--- src/rtl/arb_mux_n_pkg.sv ---
// Shared constants for the arbitrated N-channel mux: arbitration modes and
// the select-width helper (one bit minimum so a single channel still has a port).
package arb_mux_n_pkg;

  localparam logic ARB_RR    = 1'b0;
  localparam logic ARB_FIXED = 1'b1;

  function automatic int sel_w(input int n);
    return (n > 1) ? $clog2(n) : 1;
  endfunction

endpackage

--- src/rtl/arb_mux_n_if.sv ---
// Handshake bundle between N producers, the arbitrated mux and one consumer.
// slave is the mux view; master is the producer/consumer view.
interface arb_mux_n_if #(
  parameter int WIDTH = 32,
  parameter int NCH   = 4
);
  localparam int SELW = arb_mux_n_pkg::sel_w(NCH);

  logic [NCH*WIDTH-1:0] in_data;
  logic [NCH-1:0]       in_valid;
  logic [NCH-1:0]       in_ready;
  logic [WIDTH-1:0]     out_data;
  logic [SELW-1:0]      out_sel;
  logic                 out_valid;
  logic                 out_ready;

  modport slave (
    input  in_data, in_valid, out_ready,
    output in_ready, out_data, out_sel, out_valid
  );

  modport master (
    output in_data, in_valid, out_ready,
    input  in_ready, out_data, out_sel, out_valid
  );

endinterface

--- src/rtl/arb_mux_n_rr_arbiter.sv ---
// Grant selection for the mux: round-robin from ptr, or fixed lowest-index wins.
// Combinational grant; ptr advances one past the winner only when advance is set.
module arb_mux_n_rr_arbiter
  import arb_mux_n_pkg::*;
#(
  parameter int NCH  = 4,
  parameter int SELW = 2
) (
  input  logic            clk,
  input  logic            rst_n,
  input  logic [NCH-1:0]  req,
  input  logic            mode,
  input  logic            advance,
  output logic [NCH-1:0]  gnt_oh,
  output logic [SELW-1:0] gnt_idx,
  output logic            any
);

  logic [SELW-1:0] ptr;
  logic [NCH-1:0]  hi;
  logic            any_hi;

  // Requests at or above ptr win first; otherwise fall back to lowest overall,
  // which together is the circular search ptr, ptr+1, ..., ptr-1.
  always_comb begin
    hi      = '0;
    gnt_oh  = '0;
    gnt_idx = '0;
    any     = 1'b0;
    for (int i = 0; i < NCH; i++) begin
      hi[i] = req[i] && (mode == ARB_RR) && (i >= int'(ptr));
    end
    any_hi = |hi;
    for (int i = 0; i < NCH; i++) begin
      if (!any && (any_hi ? hi[i] : req[i])) begin
        any       = 1'b1;
        gnt_oh[i] = 1'b1;
        gnt_idx   = SELW'(i);
      end
    end
  end

  always_ff @(posedge clk) begin
    if (!rst_n) begin
      ptr <= '0;
    end else if (advance && (mode == ARB_RR)) begin
      ptr <= (int'(gnt_idx) + 1 == NCH) ? '0 : gnt_idx + 1'b1;
    end
  end

endmodule

--- src/rtl/arb_mux_n.sv ---
// N:1 arbitrated mux into a one-entry output register; 1-cycle latency.
// Accepts while empty or draining (full throughput); in_ready all-zero while stalled.
module arb_mux_n
  import arb_mux_n_pkg::*;
#(
  parameter int WIDTH = 32,
  parameter int NCH   = 4,
  parameter int MODE  = 0
) (
  input  logic     clk,
  input  logic     rst_n,
  arb_mux_n_if.slave bus
);

  localparam int SELW = sel_w(NCH);

  logic [NCH-1:0]   gnt_oh;
  logic [SELW-1:0]  gnt_idx;
  logic             any;
  logic             can_load;
  logic             load;
  logic [WIDTH-1:0] sel_word;
  logic [WIDTH-1:0] data_q;
  logic [SELW-1:0]  sel_q;
  logic             valid_q;

  arb_mux_n_rr_arbiter #(
    .NCH  (NCH),
    .SELW (SELW)
  ) u_arb (
    .clk     (clk),
    .rst_n   (rst_n),
    .req     (bus.in_valid),
    .mode    ((MODE == 1) ? ARB_FIXED : ARB_RR),
    .advance (load),
    .gnt_oh  (gnt_oh),
    .gnt_idx (gnt_idx),
    .any     (any)
  );

  assign can_load     = !valid_q || bus.out_ready;
  assign load         = rst_n && can_load && any;
  assign bus.in_ready = load ? gnt_oh : '0;

  always_comb begin
    sel_word = '0;
    for (int i = 0; i < NCH; i++) begin
      if (gnt_oh[i]) sel_word = bus.in_data[i*WIDTH +: WIDTH];
    end
  end

  always_ff @(posedge clk) begin
    if (!rst_n) begin
      valid_q <= 1'b0;
      data_q  <= '0;
      sel_q   <= '0;
    end else if (load) begin
      valid_q <= 1'b1;
      data_q  <= sel_word;
      sel_q   <= gnt_idx;
    end else if (bus.out_ready) begin
      valid_q <= 1'b0;
    end
  end

  assign bus.out_valid = valid_q;
  assign bus.out_data  = data_q;
  assign bus.out_sel   = sel_q;

endmodule

--- src/flat_wrapper.sv ---
// flat-port wrapper written by rule: the top's interface ports become plain ports
module arb_mux_n_flat import arb_mux_n_pkg::*;
#(
  parameter int WIDTH = 32,
  parameter int NCH   = 4,
  parameter int MODE  = 0
)
  (clk, rst_n, bus_in_data, bus_in_valid, bus_out_ready, bus_in_ready, bus_out_data, bus_out_sel, bus_out_valid);
  arb_mux_n_if #(.WIDTH(WIDTH), .NCH(NCH)) bus_i ();
  input  logic clk;
  input  logic rst_n;
  input wire logic [$bits(bus_i.in_data)-1:0] bus_in_data;
  input wire logic [$bits(bus_i.in_valid)-1:0] bus_in_valid;
  input wire logic [$bits(bus_i.out_ready)-1:0] bus_out_ready;
  output wire logic [$bits(bus_i.in_ready)-1:0] bus_in_ready;
  output wire logic [$bits(bus_i.out_data)-1:0] bus_out_data;
  output wire logic [$bits(bus_i.out_sel)-1:0] bus_out_sel;
  output wire logic [$bits(bus_i.out_valid)-1:0] bus_out_valid;
  assign bus_i.in_data = bus_in_data;
  assign bus_i.in_valid = bus_in_valid;
  assign bus_i.out_ready = bus_out_ready;
  assign bus_in_ready = bus_i.in_ready;
  assign bus_out_data = bus_i.out_data;
  assign bus_out_sel = bus_i.out_sel;
  assign bus_out_valid = bus_i.out_valid;
  arb_mux_n #(.WIDTH(WIDTH), .NCH(NCH), .MODE(MODE)) u_core (.clk(clk), .rst_n(rst_n), .bus(bus_i));
endmodule
--- config.mk ---
export PLATFORM = asap7
export DESIGN_NAME = arb_mux_n_flat
export DESIGN_NICKNAME = d
export VERILOG_FILES = /design/src/rtl/arb_mux_n_pkg.sv /design/src/rtl/arb_mux_n_if.sv /design/src/rtl/arb_mux_n_rr_arbiter.sv /design/src/rtl/arb_mux_n.sv /design/src/flat_wrapper.sv
export SDC_FILE = /design/constraint.sdc
export NUM_CORES = 1
export LEC_CHECK = 0
export BUFFER_PORTS_ARGS = -buffer_cell BUFx2_ASAP7_75t_R
export CORE_MARGIN = 1.5
export CORE_UTILIZATION = 50
export CORNER = BC
export DETAILED_ROUTE_END_ITERATION = 12
export PLACE_DENSITY = 0.95
export SLEW_MARGIN = 20
export SYNTH_ARGS = -nofsm -noshare
export SYNTH_HDL_FRONTEND = slang
export SYNTH_HIERARCHICAL = 1
export SYNTH_MINIMUM_KEEP_SIZE = 0
export SYNTH_SLANG_ARGS = --single-unit
--- constraint.sdc ---
# times in ps, capacitances in fF
create_clock -name clk -period 555 [get_ports clk]
set_input_delay 27.75 -clock clk [delete_from_list [all_inputs] [get_ports clk]]
set_output_delay 27.75 -clock clk [all_outputs]
set_load 1 [all_outputs]
Word level (Yosys, flattened, before mapping)
Index checks and enable logic that the tools add are counted.
{"block": "word_totals", "regBits": 37, "input_bits": 135, "out_inout_bits": 39, "word_cells": 46}
{"block": "classes", "addsub": 2, "magnitude_cmp": 3, "n_eq_ne": 1, "mux": 21, "reduce_logical": 15}
{"cell": "two-way mux 32 bit", "count": 4}
{"cell": "two-way mux 1 bit", "count": 13}
{"cell": "logical AND 1 bit", "count": 8}
{"cell": "two-way mux 2 bit", "count": 3}
{"cell": "greater-or-equal comparator 1 x 2 -> 1 bit, first input constant", "count": 2}
{"cell": "zero test 1 bit", "count": 4}
{"cell": "two-way mux 4 bit", "count": 1}
{"cell": "OR reduction 4 bit", "count": 1}
{"cell": "adder 2 x 1 -> 3 bit, second input constant", "count": 1}
{"cell": "equality test 3 bit, second input constant", "count": 1}
{"cell": "adder 2 x 1 -> 2 bit, second input constant", "count": 1}
{"cell": "greater-or-equal comparator 2 bit, first input constant", "count": 1}
{"cell": "nonzero test 2 bit", "count": 1}
{"cell": "logical OR 1 bit", "count": 1}

Logic depth before layout (Yosys ltp)
Gate-level depths: netlist of run 1.
{"block": "depth", "ltp_word": 17, "mapped_depth": 12}

Cells and area by module
Netlist of run 1, hierarchy kept.
{"module": "arb_mux_n", "n_inst": 1, "cells_per_inst": 374, "area_each_um2": 38.958, "seq_area_each_um2": 10.206}
{"module": "arb_mux_n_rr_arbiter", "n_inst": 1, "cells_per_inst": 33, "area_each_um2": 3.441, "seq_area_each_um2": 0.583}

Worst setup path after synthesis of run 1
OpenSTA, ideal clock, no wires.
{"block": "synth_path", "kind": "reg-to-reg", "from": "reg u_core.u_arb.ptr[0]", "to": "reg u_core.u_arb.ptr[0]", "setup_time_ps": 10.1, "arrival_time_ps": 242.8, "required_time_ps": 544.9, "setup_slack_ps": 302.1, "stages_incl_launch_ff": 13, "synth_period_minus_slack_ps": 252.9, "cell_sequence": "DFFHQNx1 -> OR2x2 -> AO21x1 -> AO21x1 -> AO21x1 -> AND2x2 -> OAI21x1 -> INVx2 -> BUFx6f -> BUFx6f -> NAND2x1 -> NAND2x1 -> OA211x2"}
{"block": "synth_between", "elab_cells_between_ends": 28, "cone_classes": "2 x add/sub; 3 x order compare; 1 x eq/ne; 11 x mux; 11 x reduce/logical"}
{"item": "start: declaration", "line_no": "arb_mux_n_rr_arbiter.sv:19", "rtl": "logic [SELW-1:0] ptr;"}
{"item": "start signal: assignment", "line_no": "arb_mux_n_rr_arbiter.sv:47", "rtl": "ptr <= (int'(gnt_idx) + 1 == NCH) ? '0 : gnt_idx + 1'b1;"}
{"item": "greater-or-equal comparator 1 x 2 -> 1 bit or greater-or-equal comparator 2 bit (tied branches)", "line_no": "arb_mux_n_rr_arbiter.sv:31", "rtl": "hi[i] = req[i] && (mode == ARB_RR) && (i >= int'(ptr));"}
{"item": "logical AND 1 bit", "line_no": "arb_mux_n_rr_arbiter.sv:31"}
{"item": "OR reduction 4 bit", "line_no": "arb_mux_n_rr_arbiter.sv:33", "rtl": "any_hi = |hi;"}
{"item": "two-way mux 1 bit (2 in a row)", "line_no": "arb_mux_n_rr_arbiter.sv:35", "rtl": "if (!any && (any_hi ? hi[i] : req[i])) begin"}
{"item": "zero test 1 bit", "line_no": "arb_mux_n_rr_arbiter.sv:35"}
{"item": "logical AND 1 bit", "line_no": "arb_mux_n_rr_arbiter.sv:35"}
{"item": "two-way mux 1 bit", "line_no": "arb_mux_n_rr_arbiter.sv:35"}
{"item": "zero test 1 bit", "line_no": "arb_mux_n_rr_arbiter.sv:35"}
{"item": "logical AND 1 bit", "line_no": "arb_mux_n_rr_arbiter.sv:35"}
{"item": "two-way mux 1 bit (*)", "line_no": "arb_mux_n_rr_arbiter.sv:35"}
{"item": "zero test 1 bit", "line_no": "arb_mux_n_rr_arbiter.sv:35"}
{"item": "logical AND 1 bit", "line_no": "arb_mux_n_rr_arbiter.sv:35"}
{"item": "two-way mux 1 bit (*)", "line_no": "arb_mux_n_rr_arbiter.sv:35"}
{"item": "via u_core.any", "line_no": "arb_mux_n.sv:19", "rtl": "logic any;"}
{"item": "logical AND 1 bit (*)", "line_no": "arb_mux_n.sv:42", "rtl": "assign load = rst_n && can_load && any;"}
{"item": "via u_core.load", "line_no": "arb_mux_n.sv:21", "rtl": "logic load;"}
Mark *: on every way through the listed nets, which the timed path passes. The rest lies on a longest branch.
A chain may end at the register's enable or synchronous reset.

Worst setup path after layout of run 1
{"block": "layout_path", "from": "reg u_core.u_arb.ptr[0]", "to": "out bus_in_ready[1]"}
{"block": "layout_between", "elab_chain_len": 16, "elab_cells_between_ends": 23, "cone_classes": "3 x order compare; 9 x mux; 11 x reduce/logical"}
{"item": "greater-or-equal comparator 1 x 2 -> 1 bit or greater-or-equal comparator 2 bit (tied branches)", "line_no": "arb_mux_n_rr_arbiter.sv:31"}
{"item": "logical AND 1 bit", "line_no": "arb_mux_n_rr_arbiter.sv:31"}
{"item": "OR reduction 4 bit", "line_no": "arb_mux_n_rr_arbiter.sv:33"}
{"item": "two-way mux 1 bit (2 in a row)", "line_no": "arb_mux_n_rr_arbiter.sv:35"}
{"item": "zero test 1 bit", "line_no": "arb_mux_n_rr_arbiter.sv:35"}
{"item": "logical AND 1 bit", "line_no": "arb_mux_n_rr_arbiter.sv:35"}
{"item": "two-way mux 1 bit", "line_no": "arb_mux_n_rr_arbiter.sv:35"}
{"item": "zero test 1 bit", "line_no": "arb_mux_n_rr_arbiter.sv:35"}
{"item": "logical AND 1 bit", "line_no": "arb_mux_n_rr_arbiter.sv:35"}
{"item": "two-way mux 1 bit (*)", "line_no": "arb_mux_n_rr_arbiter.sv:35"}
{"item": "zero test 1 bit", "line_no": "arb_mux_n_rr_arbiter.sv:35"}
{"item": "logical AND 1 bit", "line_no": "arb_mux_n_rr_arbiter.sv:35"}
{"item": "two-way mux 1 bit (*)", "line_no": "arb_mux_n_rr_arbiter.sv:35"}
{"item": "via u_core.any", "line_no": "arb_mux_n.sv:19"}
{"item": "logical AND 1 bit (*)", "line_no": "arb_mux_n.sv:42"}
{"item": "two-way mux 4 bit (*)", "line_no": "arb_mux_n.sv:43", "rtl": "assign bus.in_ready = load ? gnt_oh : '0;"}
{"item": "end: declaration", "line_no": "flat_wrapper.sv:15", "rtl": "output wire logic [$bits(bus_i.in_ready)-1:0] bus_in_ready;"}
Marked as above.

==> flow_summary.toml, run 1 <==
[die]
die-area_um2 = 149.0
fp.dieH_um = 12.21
die-width_um = 12.21
row_count = 33
start_util_pct = 51.84
core_um2 = 81.79
io_pins = 174

[sta]
fin_ws_ps = 131.1
tns_ps = 0
hold_slack_ps = 10.77
relSlewSlack_pct = 44.11
final-setup-viol-count = 0
fin_skew_ps = 2.365
slew_violations = 0
hold_viol = 0
min_period_over_period_pct = 76.38
fmax_ghz = 2.359
rsz0062_at_grt = "no"
post-route-min-period_ps = 423.9
worst_pin_slew_ps = 178.8

[synth]
synth_cell_type_count = 22
yosysWarnings = 34
synth.ff_latch_count = 37
ys_top_cells_by_area = "DFFHQNx1 25%, OA21x2 23%, AO21x1 15%"
postSynthCellCount = 407
yosys.area_share.simple_pct = 10.04
synth_fa_ha_area_share_pct = 0
synthXorXnorAreaFrac_pct = 0
synth_comb_area_leader = "compound AO/OA/AOI/OAI gates"
yosysTopAreaCell = "DFFHQNx1"
synth_top_area_share_pct = 25.45
synth.avg_cell_area_um2 = 0.1042
syn_area_um2 = 42.40
synth-compound-area-share_pct = 50.28
yosysSeqAreaShare_pct = 25.45

[drt]
first_pass_iters = 4
drtIter0Drc = 84
drt-total-wl_um = 1198
viasPerCell = 6.476
ant_nets = 0
vias = 4054
route.m3.wl_um = 522
wl_m2_um = 398
drc = 0
m4_length_um = 171
wl_per_cell_um = 1.914

[critical_path]
critical_path_required_ps = 527
cp_max_fo = 39
r2r-start = "u_core/u_arb/ptr[0]"
crit_path_start_kind = "flop"
path_common_cell = "AO21x1"
cp.arrival_ps = 396
crit_chain = "OR2x2 -> AO21x1 -> AO21x1 -> AO21x1 -> AND2x2 -> OAI21x1 -> INVx2 -> AND2x2 -> BUFx2"
cp_slowest_stage_delay_ps = 86
crit_type = "reg2out"
end_kind = "primary output"
crit_slowest_cell = "INVx2"
cp-startpoint = "u_core/u_arb/ptr[0]"

[global_routing]
grt_pass1_wl_um = 1867
grt_start_max_net_pins = 66
grt.total_usage_pct = 9.497
overflow = 0
grt_pass1_vias = 3987

[outcome]
status = "complete, no violations"

[min_path]
hp-start = "bus_out_ready"
hp-class = "in2reg"

[final_layout]
drive_above_1_share_pct = 52.14
multi_input_area_um2 = 25.57
mostFrequentLayoutCells = "178 x BUFx2, 94 x OA21x2, 74 x INVx1"
finalNetCount = 696
seq_area_um2 = 10.79
n_fill_cell = 468
syn2layout_area_growth_pct = 31.64
layout_commonest_cell = "BUFx2"
num_antenna_cells = 0

[power]
powerDensity_nw_per_um2 = 5460
leakagePower_uw = 0.03470
vdd_drop_max_v = 0.001426
p_total_uw = 304.7

[job]
cap_violations = 0

[place]
gp_congestion = 0.5329
dpl.hpwl_um = 967.9
pre_cts_ws_ps = 181.3
portBuffers = 173

[clocking]
tritoncts = "done"
clock_latency_ps = 37
clock-sinks = 37
numCtsBuffers = 5
cts_setup_buffers = 0
cts_max_level = 2
root_buffer = "BUFx2"
cts_max_path_buffers = 2
ctsHoldBuffers = 0
cts_resized = 0
clk_pin_slew_worst_paths_ps = 23
## critical path, delay by kind of cell (launching register included)
kind,cells,cell delay (ps)
buffers and inverters,2,100
DFF,1,49
and+or+nand+nor,3,65
AOI/OAI and AO/OA,4,124
## per-layer routing
metal | vias up | global-route usage [%] | share of wire [%]
M1 | 1668 | - | -
M2 | 1956 | 18.03 | 33
M3 | 327 | 18.49 | 44
M4 | 101 | 5.532 | 14
M5 | 2 | 4.600 | 8.8
M6 | 0 | 0 | 0
M7 | - | 0 | 0
## metrics by stage
step,util (%),instance area (µm²),std cells
floorplan,-,42.53,410
global placement,66.76,54.60,617
detailed placement,67.50,55.21,620
CTS,68.24,55.81,626
global route,68.24,55.81,626
finish,68.24,55.81,626
## synth_stat cells
cell type and n:
AND2x2 6, AND3x1 34, AO21x1 71, AO21x2 2, AO221x1 1, AO32x1 2
AOI21x1 36, AOI22x1 1, BUFx2 31, BUFx6f 3, DFFHQNx1 37, INVx1 74
INVx2 1, NAND2x1 2, NAND2x2 1, NOR2x1 2, OA211x2 2, OA21x2 94
OAI21x1 3, OR2x2 2, OR3x1 1, TIELOx1 1
## where the power goes
part	internal [µW]	switching, µW	total [µW]
registers	112	3.20	115
logic	77.3	55.4	133
clock network	24.4	32.3	56.7
total	214	90.8	305
## state kept, by name (all words and copies together) (netlist names)
register              cells
u_core/bus.out_data      32
u_core/bus.out_sel        2
u_core/bus.out_valid      1
u_core/u_arb/ptr          2
## final cells by class
class | count | area share (%)
repair buffers | 178 | 24.11
inverters | 75 | 5.904
multi-input cells | 260 | 45.82
flip-flops and latches | 37 | 19.33
tie cells | 4 | 0.3135
well taps | 66 | 3.448
clock buffers | 6 | 1.071
## worst paths after layout
| kind | cells past startpoint | end | slack [ps] |
|---|---|---|---|
| max | 9 | bus_in_ready[1] | 131 |
| min | 3 | u_core/bus.out_valid | 11 |
| max reg2reg | 10 | u_core/u_arb/ptr[1] | 174 |
| min reg2reg | 3 | u_core/bus.out_sel[0] | 54 |
## cell families after synthesis
| group | count (synthesis) |
|---|---|
| compound gates | 212 |
| buf+inv | 109 |
| simple gates | 48 |
| flops | 37 |
| other cells | 1 |
Note: power is estimated with default switching activity, not from simulation.
==> run 2: changes to the inputs <==
--- a/config.mk
+++ b/config.mk
@@ -7,10 +7,10 @@
 export LEC_CHECK = 0
 export BUFFER_PORTS_ARGS = -buffer_cell BUFx2_ASAP7_75t_R
 export CORE_MARGIN = 1.5
-export CORE_UTILIZATION = 50
+export CORE_UTILIZATION = 43
 export CORNER = BC
 export DETAILED_ROUTE_END_ITERATION = 12
-export PLACE_DENSITY = 0.95
+export PLACE_DENSITY = 0.9
 export SLEW_MARGIN = 20
 export SYNTH_ARGS = -nofsm -noshare
 export SYNTH_HDL_FRONTEND = slang
==> constraint.sdc (replaced) <==
# times in ps, capacitances in fF
create_clock -name clk -period 370 [get_ports clk]
set_input_delay 18.5 -clock clk [delete_from_list [all_inputs] [get_ports clk]]
set_output_delay 18.5 -clock clk [all_outputs]
set_load 1 [all_outputs]
==> run 2 against run 1 <==
Power rose by 55%. Clock-buffer cell count rose by 2. Flip-flop and latch count did not move. Worst hold slack got worse by 7.2 ps. Core utilization fell by 9.8 points. Via count rose by 4.3%. Final cell count rose by 1.9%. Clock skew rose by 2.2 ps. Register-to-register slack got worse by 82 ps. Non-clock buffer count rose by 4.
==> flow_summary.toml, run 2 (same netlist as run 1, synthesis figures left out) <==
[sta]
relSlewSlack_pct = 66.40
worst_pin_slew_ps = 107.5
fmax_ghz = 3.185
fin_skew_ps = 4.583
final-setup-viol-count = 0
slew_violations = 0
min_period_over_period_pct = 84.85
post-route-min-period_ps = 314.0
fin_ws_ps = 56.05
hold_slack_ps = 3.550
tns_ps = 0
hold_viol = 0
rsz0062_at_grt = "no"

[final_layout]
mostFrequentLayoutCells = "179 x BUFx2, 94 x OA21x2, 74 x INVx1"
multi_input_area_um2 = 25.57
n_fill_cell = 542
drive_above_1_share_pct = 52.65
seq_area_um2 = 10.79
finalNetCount = 700
syn2layout_area_growth_pct = 32.43
layout_commonest_cell = "BUFx2"
largest_register_ffs = 32
num_antenna_cells = 0

[min_path]
hp-class = "in2reg"
hp-start = "bus_in_data[118]"
whs_path_depth = 3
min_to = "u_core/bus.out_data[22]"

[power]
p_int_uw = 329.5
powerDensity_nw_per_um2 = 8394
power_frac_clock_pct = 21.6
switching_share_pct = 30.08
p_total_uw = 471.3
vdd_drop_max_v = 0.003275
leakagePower_uw = 0.03468
switching_power_uw = 141.8
power_frac_seq_pct = 36.7
p_comb_share_pct = 41.7

[die]
core_um2 = 96.05
row_count = 36
fp.dieH_um = 12.93
die-width_um = 12.93
die-area_um2 = 167.2
io_pins = 174
start_util_pct = 44.14

[place]
pre_cts_ws_ps = 87.62
portBuffers = 173
gp_congestion = 0.5328
dpl.hpwl_um = 981.9

[clocking]
root_buffer = "BUFx2"
cts_resized = 0
clock_latency_ps = 40
clock-sinks = 37
cts_max_level = 2
cts_max_path_buffers = 2
tritoncts = "done"
ctsHoldBuffers = 1
numCtsBuffers = 5
cts_setup_buffers = 0
clk_pin_slew_worst_paths_ps = 28

[critical_path]
path_common_cell = "AO21x1"
cp_num_buf_inv = 2
cp_max_fo = 39
cp.arrival_ps = 295
end_kind = "primary output"
reg2reg_depth = 10
cp_slowest_stage_delay_ps = 48
crit_chain = "OR2x2 -> AO21x1 -> AO21x1 -> AO21x1 -> AND2x2 -> OAI21x1 -> INVx2 -> AND2x2 -> BUFx2"
crit_path_start_kind = "flop"
r2r_slack_ps = 92
crit_type = "reg2out"
crit_slowest_cell = "DFFHQNx1"
r2r-start = "u_core/u_arb/ptr[0]"
timing.rr.end = "u_core/u_arb/ptr[0]"
critical_path_required_ps = 352
crit_family = "compound AO/OA/AOI/OAI gates"

[global_routing]
grt_pass1_wl_um = 1930
grt_pass1_vias = 4094
overflow = 0
grt.total_usage_pct = 8.854
grt_start_max_net_pins = 40

[drt]
first_pass_iters = 4
drt-total-wl_um = 1252
wl_per_cell_um = 1.962
drc = 0
viasPerCell = 6.627
drtIter0Drc = 56
ant_nets = 0
vias = 4228

[job]
cap_violations = 0

[outcome]
status = "complete, no violations"
-- run 2: changes by cell type in the layout (fill, tap and decap cells not counted) --
cell and change:
BUFx2 +1, BUFx12 -2, BUFx3 +7, BUFx6f -2, BUFx4f +2
-- run 2: power groups by stage --
stage          clock [µW]  combinational (µW)  sequential (µW)
6_report              102                 196              173
4_1_cts               103                 197              173
3_3_place_gp            0                 193              179
2_1_floorplan           0                 140              178
5_1_grt               108                 206              174
3_5_place_dp            0                 196              179
-- run 2: worst register-to-register path, stage delays in order (launching register included) --
cell and delay (ps):
DFFHQNx1 48, OR2x2 20, AO21x1 23, AO21x1 28, AO21x1 21, AND2x2 16
OAI21x1 8, INVx2 43, NAND2x1 36, NAND2x1 8, OA211x2 27
-- run 2: worst max path at each step --
stage               cells past startpoint                  end                start  slack (ps)
floorplan                              12  u_core/u_arb/ptr[0]  u_core/u_arb/ptr[0]         117
global placement                       10  u_core/u_arb/ptr[0]  u_core/u_arb/ptr[0]          96
detailed placement                     10  u_core/u_arb/ptr[0]  u_core/u_arb/ptr[0]          88
CTS                                     9      bus_in_ready[3]  u_core/u_arb/ptr[0]          58
global route                            9      bus_in_ready[0]  u_core/u_arb/ptr[0]          45
finish                                  9      bus_in_ready[3]  u_core/u_arb/ptr[0]          56
-- run 2: metrics by stage --
step	utilization, %	cells	cell area, µm²
4_1_cts	58.45	638	56.15
6_report	58.45	638	56.15
3_3_place_gp	57.51	629	55.24
5_1_grt	58.45	638	56.15
2_1_floorplan	-	410	42.53
3_5_place_dp	57.51	629	55.24
-- run 2: layout make-up --
class                      count  area share, %
clock buffer                   8          1.480
inverter                      75          5.869
multi-input combinational    260          45.55
sequential                    37          19.22
tap                           72          3.739
tie                            4         0.3116
timing repair buffer         182          23.84
-- run 2: metal layers --
| metal | routed length, µm | GRT usage, % | vias to the layer above |
|---|---|---|---|
| M1 | - | - | 1678 |
| M2 | 412 | 17.67 | 2107 |
| M3 | 551 | 16.71 | 344 |
| M4 | 179 | 4.621 | 99 |
| M5 | 110 | 4.628 | 0 |
| M6 | 0 | 0 | 0 |
| M7 | 0 | 0 | - |
==> run 3: changes to the inputs <==
==> constraint.sdc (replaced) <==
# times in ps, capacitances in fF
create_clock -name clk -period 265 [get_ports clk]
set_input_delay 13.25 -clock clk [delete_from_list [all_inputs] [get_ports clk]]
set_output_delay 13.25 -clock clk [all_outputs]
set_load 1 [all_outputs]
==> run 3 against run 2 <==
First-iteration DRC count is 130% higher. Non-clock buffer count increased by 41. Setup slack got worse by 46 ps. Combinational power rose by 49%. Global-route usage rose by 0.35 points. Sequential share of layout area down 1.1 points. Core utilization grew 3.6 points. Flip-flop and latch count unchanged. Critical endpoint is now bus_in_ready[2]. Highest routed layer unchanged.
==> flow_summary.toml, run 3 (same netlist as run 1, synthesis figures left out) <==
[global_routing]
grt_pass1_vias = 4343
grt_pass1_wl_um = 2016
grt.total_usage_pct = 9.201
grt_start_max_net_pins = 38
overflow = 0

[job]
cap_violations = 0

[power]
p_int_uw = 466.5
vdd_drop_max_v = 0.003420
switching_share_pct = 30.65
power_frac_clock_pct = 20.7
power_frac_seq_pct = 35.8
switching_power_uw = 206.2
leakagePower_uw = 0.03734
p_comb_share_pct = 43.4
p_total_uw = 672.7
powerDensity_nw_per_um2 = 11280

[clocking]
tritoncts = "done"
cts_max_level = 2
clock_latency_ps = 39
clk_pin_slew_worst_paths_ps = 27
clock-sinks = 37
numCtsBuffers = 5
root_buffer = "BUFx2"
cts_max_path_buffers = 2

[die]
die-area_um2 = 167.2
core_um2 = 96.05
die-width_um = 12.93
row_count = 36
fp.dieH_um = 12.93
io_pins = 174
start_util_pct = 44.14

[critical_path]
crit_path_start_kind = "flop"
endpoint = "bus_in_ready[2]"
crit_chain = "OR2x2 -> AO21x2 -> AO21x2 -> AO21x1 -> AND2x2 -> OAI21x1 -> INVx2 -> BUFx6f -> AND2x2 -> BUFx2"
critical_path_required_ps = 252
cp_slowest_stage_delay_ps = 42
cp_max_fo = 5
crit_slowest_cell = "DFFHQNx1"
r2r_slack_ps = 27
r2r-start = "u_core/u_arb/ptr[0]"
cp-startpoint = "u_core/u_arb/ptr[0]"
reg2reg_depth = 11
timing.rr.end = "u_core/bus.out_data[18]"
cp.arrival_ps = 242
end_kind = "primary output"
crit_type = "reg2out"

[final_layout]
num_antenna_cells = 0
final_util_pct = 62.08
drive_above_1_share_pct = 56.18
stdcell_area_um2 = 59.63
n_fill_cell = 531
syn2layout_area_growth_pct = 40.65
finalNetCount = 741
mostFrequentLayoutCells = "211 x BUFx2, 94 x OA21x2, 74 x INVx1"
largest_register_ffs = 32
layout_commonest_cell = "BUFx2"

[drt]
drc = 0
viasPerCell = 6.362
drt-total-wl_um = 1291
ant_nets = 0
vias = 4320
drtIter0Drc = 127
first_pass_iters = 3
wl_per_cell_um = 1.901

[min_path]
hp-class = "in2reg"

[sta]
relSlewSlack_pct = 78.30
fmax_ghz = 3.917
hold_slack_ps = 6.184
fin_skew_ps = 2.888
tns_ps = 0
min_period_over_period_pct = 96.35
slew_violations = 0
post-route-min-period_ps = 255.3
worst_pin_slew_ps = 69.44
rsz0062_at_grt = "no"
final-setup-viol-count = 0
hold_viol = 0

[place]
portBuffers = 173
placed_cell_area_um2 = 55.97
gp_congestion = 0.5261
dpl.hpwl_um = 1020

[outcome]
status = "complete, no violations"
run 3: cell types whose count changed in the layout (fill, tap and decap cells not counted):
cell,previous run,this run
BUFx6f,0,6
BUFx2,179,211
AO21x2,2,4
BUFx4f,2,1
AO21x1,71,69
BUFx3,8,11
INVx5,0,1
run 3: worst min-delay path by stage:
stage,from,to,slack [ps],cells past startpoint
floorplan,rst_n,u_core/u_arb/ptr[1],22,3
global placement,bus_out_ready,u_core/bus.out_valid,38,3
detailed placement,bus_out_ready,u_core/bus.out_valid,38,3
CTS,bus_out_ready,u_core/bus.out_valid,5,4
global route,bus_out_ready,u_core/bus.out_valid,5,4
finish,bus_out_ready,u_core/bus.out_valid,6,4
run 3: layer usage:
layer	track usage [%]	routed length [µm]	share of wire, %	vias up
M1	-	-	-	1760
M2	18.49	426	33	2127
M3	18.03	586	45	334
M4	4.214	174	13	99
M5	4.382	104	8.1	0
M6	0	0	0	0
M7	0	0	0	-
run 3: repair_timing:
action | in CTS | in global routing
hold endpoints to repair | 33 | 0
pin swaps | 1 | 0
setup buffers | 4 | 0
resized for setup | 3 | 1
setup endpoints to repair | 4 | 4
hold buffers | 33 | 0
run 3: per-stage QoR:
stage / setup WS (ps) / instances
floorplan: 12.08 / 410
global placement: 14.34 / 634
detailed placement: 9.054 / 634
CTS: 7.764 / 679
global route: 2.313 / 679
finish: 9.676 / 679
run 3: layout make-up:
cell class / count / area (µm²) / share of cell area [%]
multi-input combinational: 260 / 25.60 / 42.93
sequential: 37 / 10.79 / 18.09
clock inverter: 1 / 0.1021 / 0.1711
timing repair buffer: 223 / 16.85 / 28.26
clock buffer: 7 / 0.7144 / 1.198
tie: 4 / 0.1750 / 0.2934
inverter: 75 / 3.295 / 5.526
tap: 72 / 2.100 / 3.521
run 3: power groups by stage:
| stage | Sequential, µW | Combinational, µW | Clock [µW] |
|---|---|---|---|
| 2_1_floorplan | 249 | 195 | 0 |
| 3_3_place_gp | 249 | 273 | 0 |
| 3_5_place_dp | 250 | 276 | 0 |
| 4_1_cts | 241 | 292 | 142 |
| 5_1_grt | 242 | 305 | 148 |
| 6_report | 241 | 292 | 139 |
run 3: critical path: cells and delay by family, from the launching register on:
| family | cells | cell delay [ps] |
|---|---|---|
| buffers and inverters | 3 | 44 |
| AND/OR/NAND/NOR | 3 | 49 |
| AO/OA/AOI/OAI | 4 | 67 |
| flip-flops | 1 | 42 |
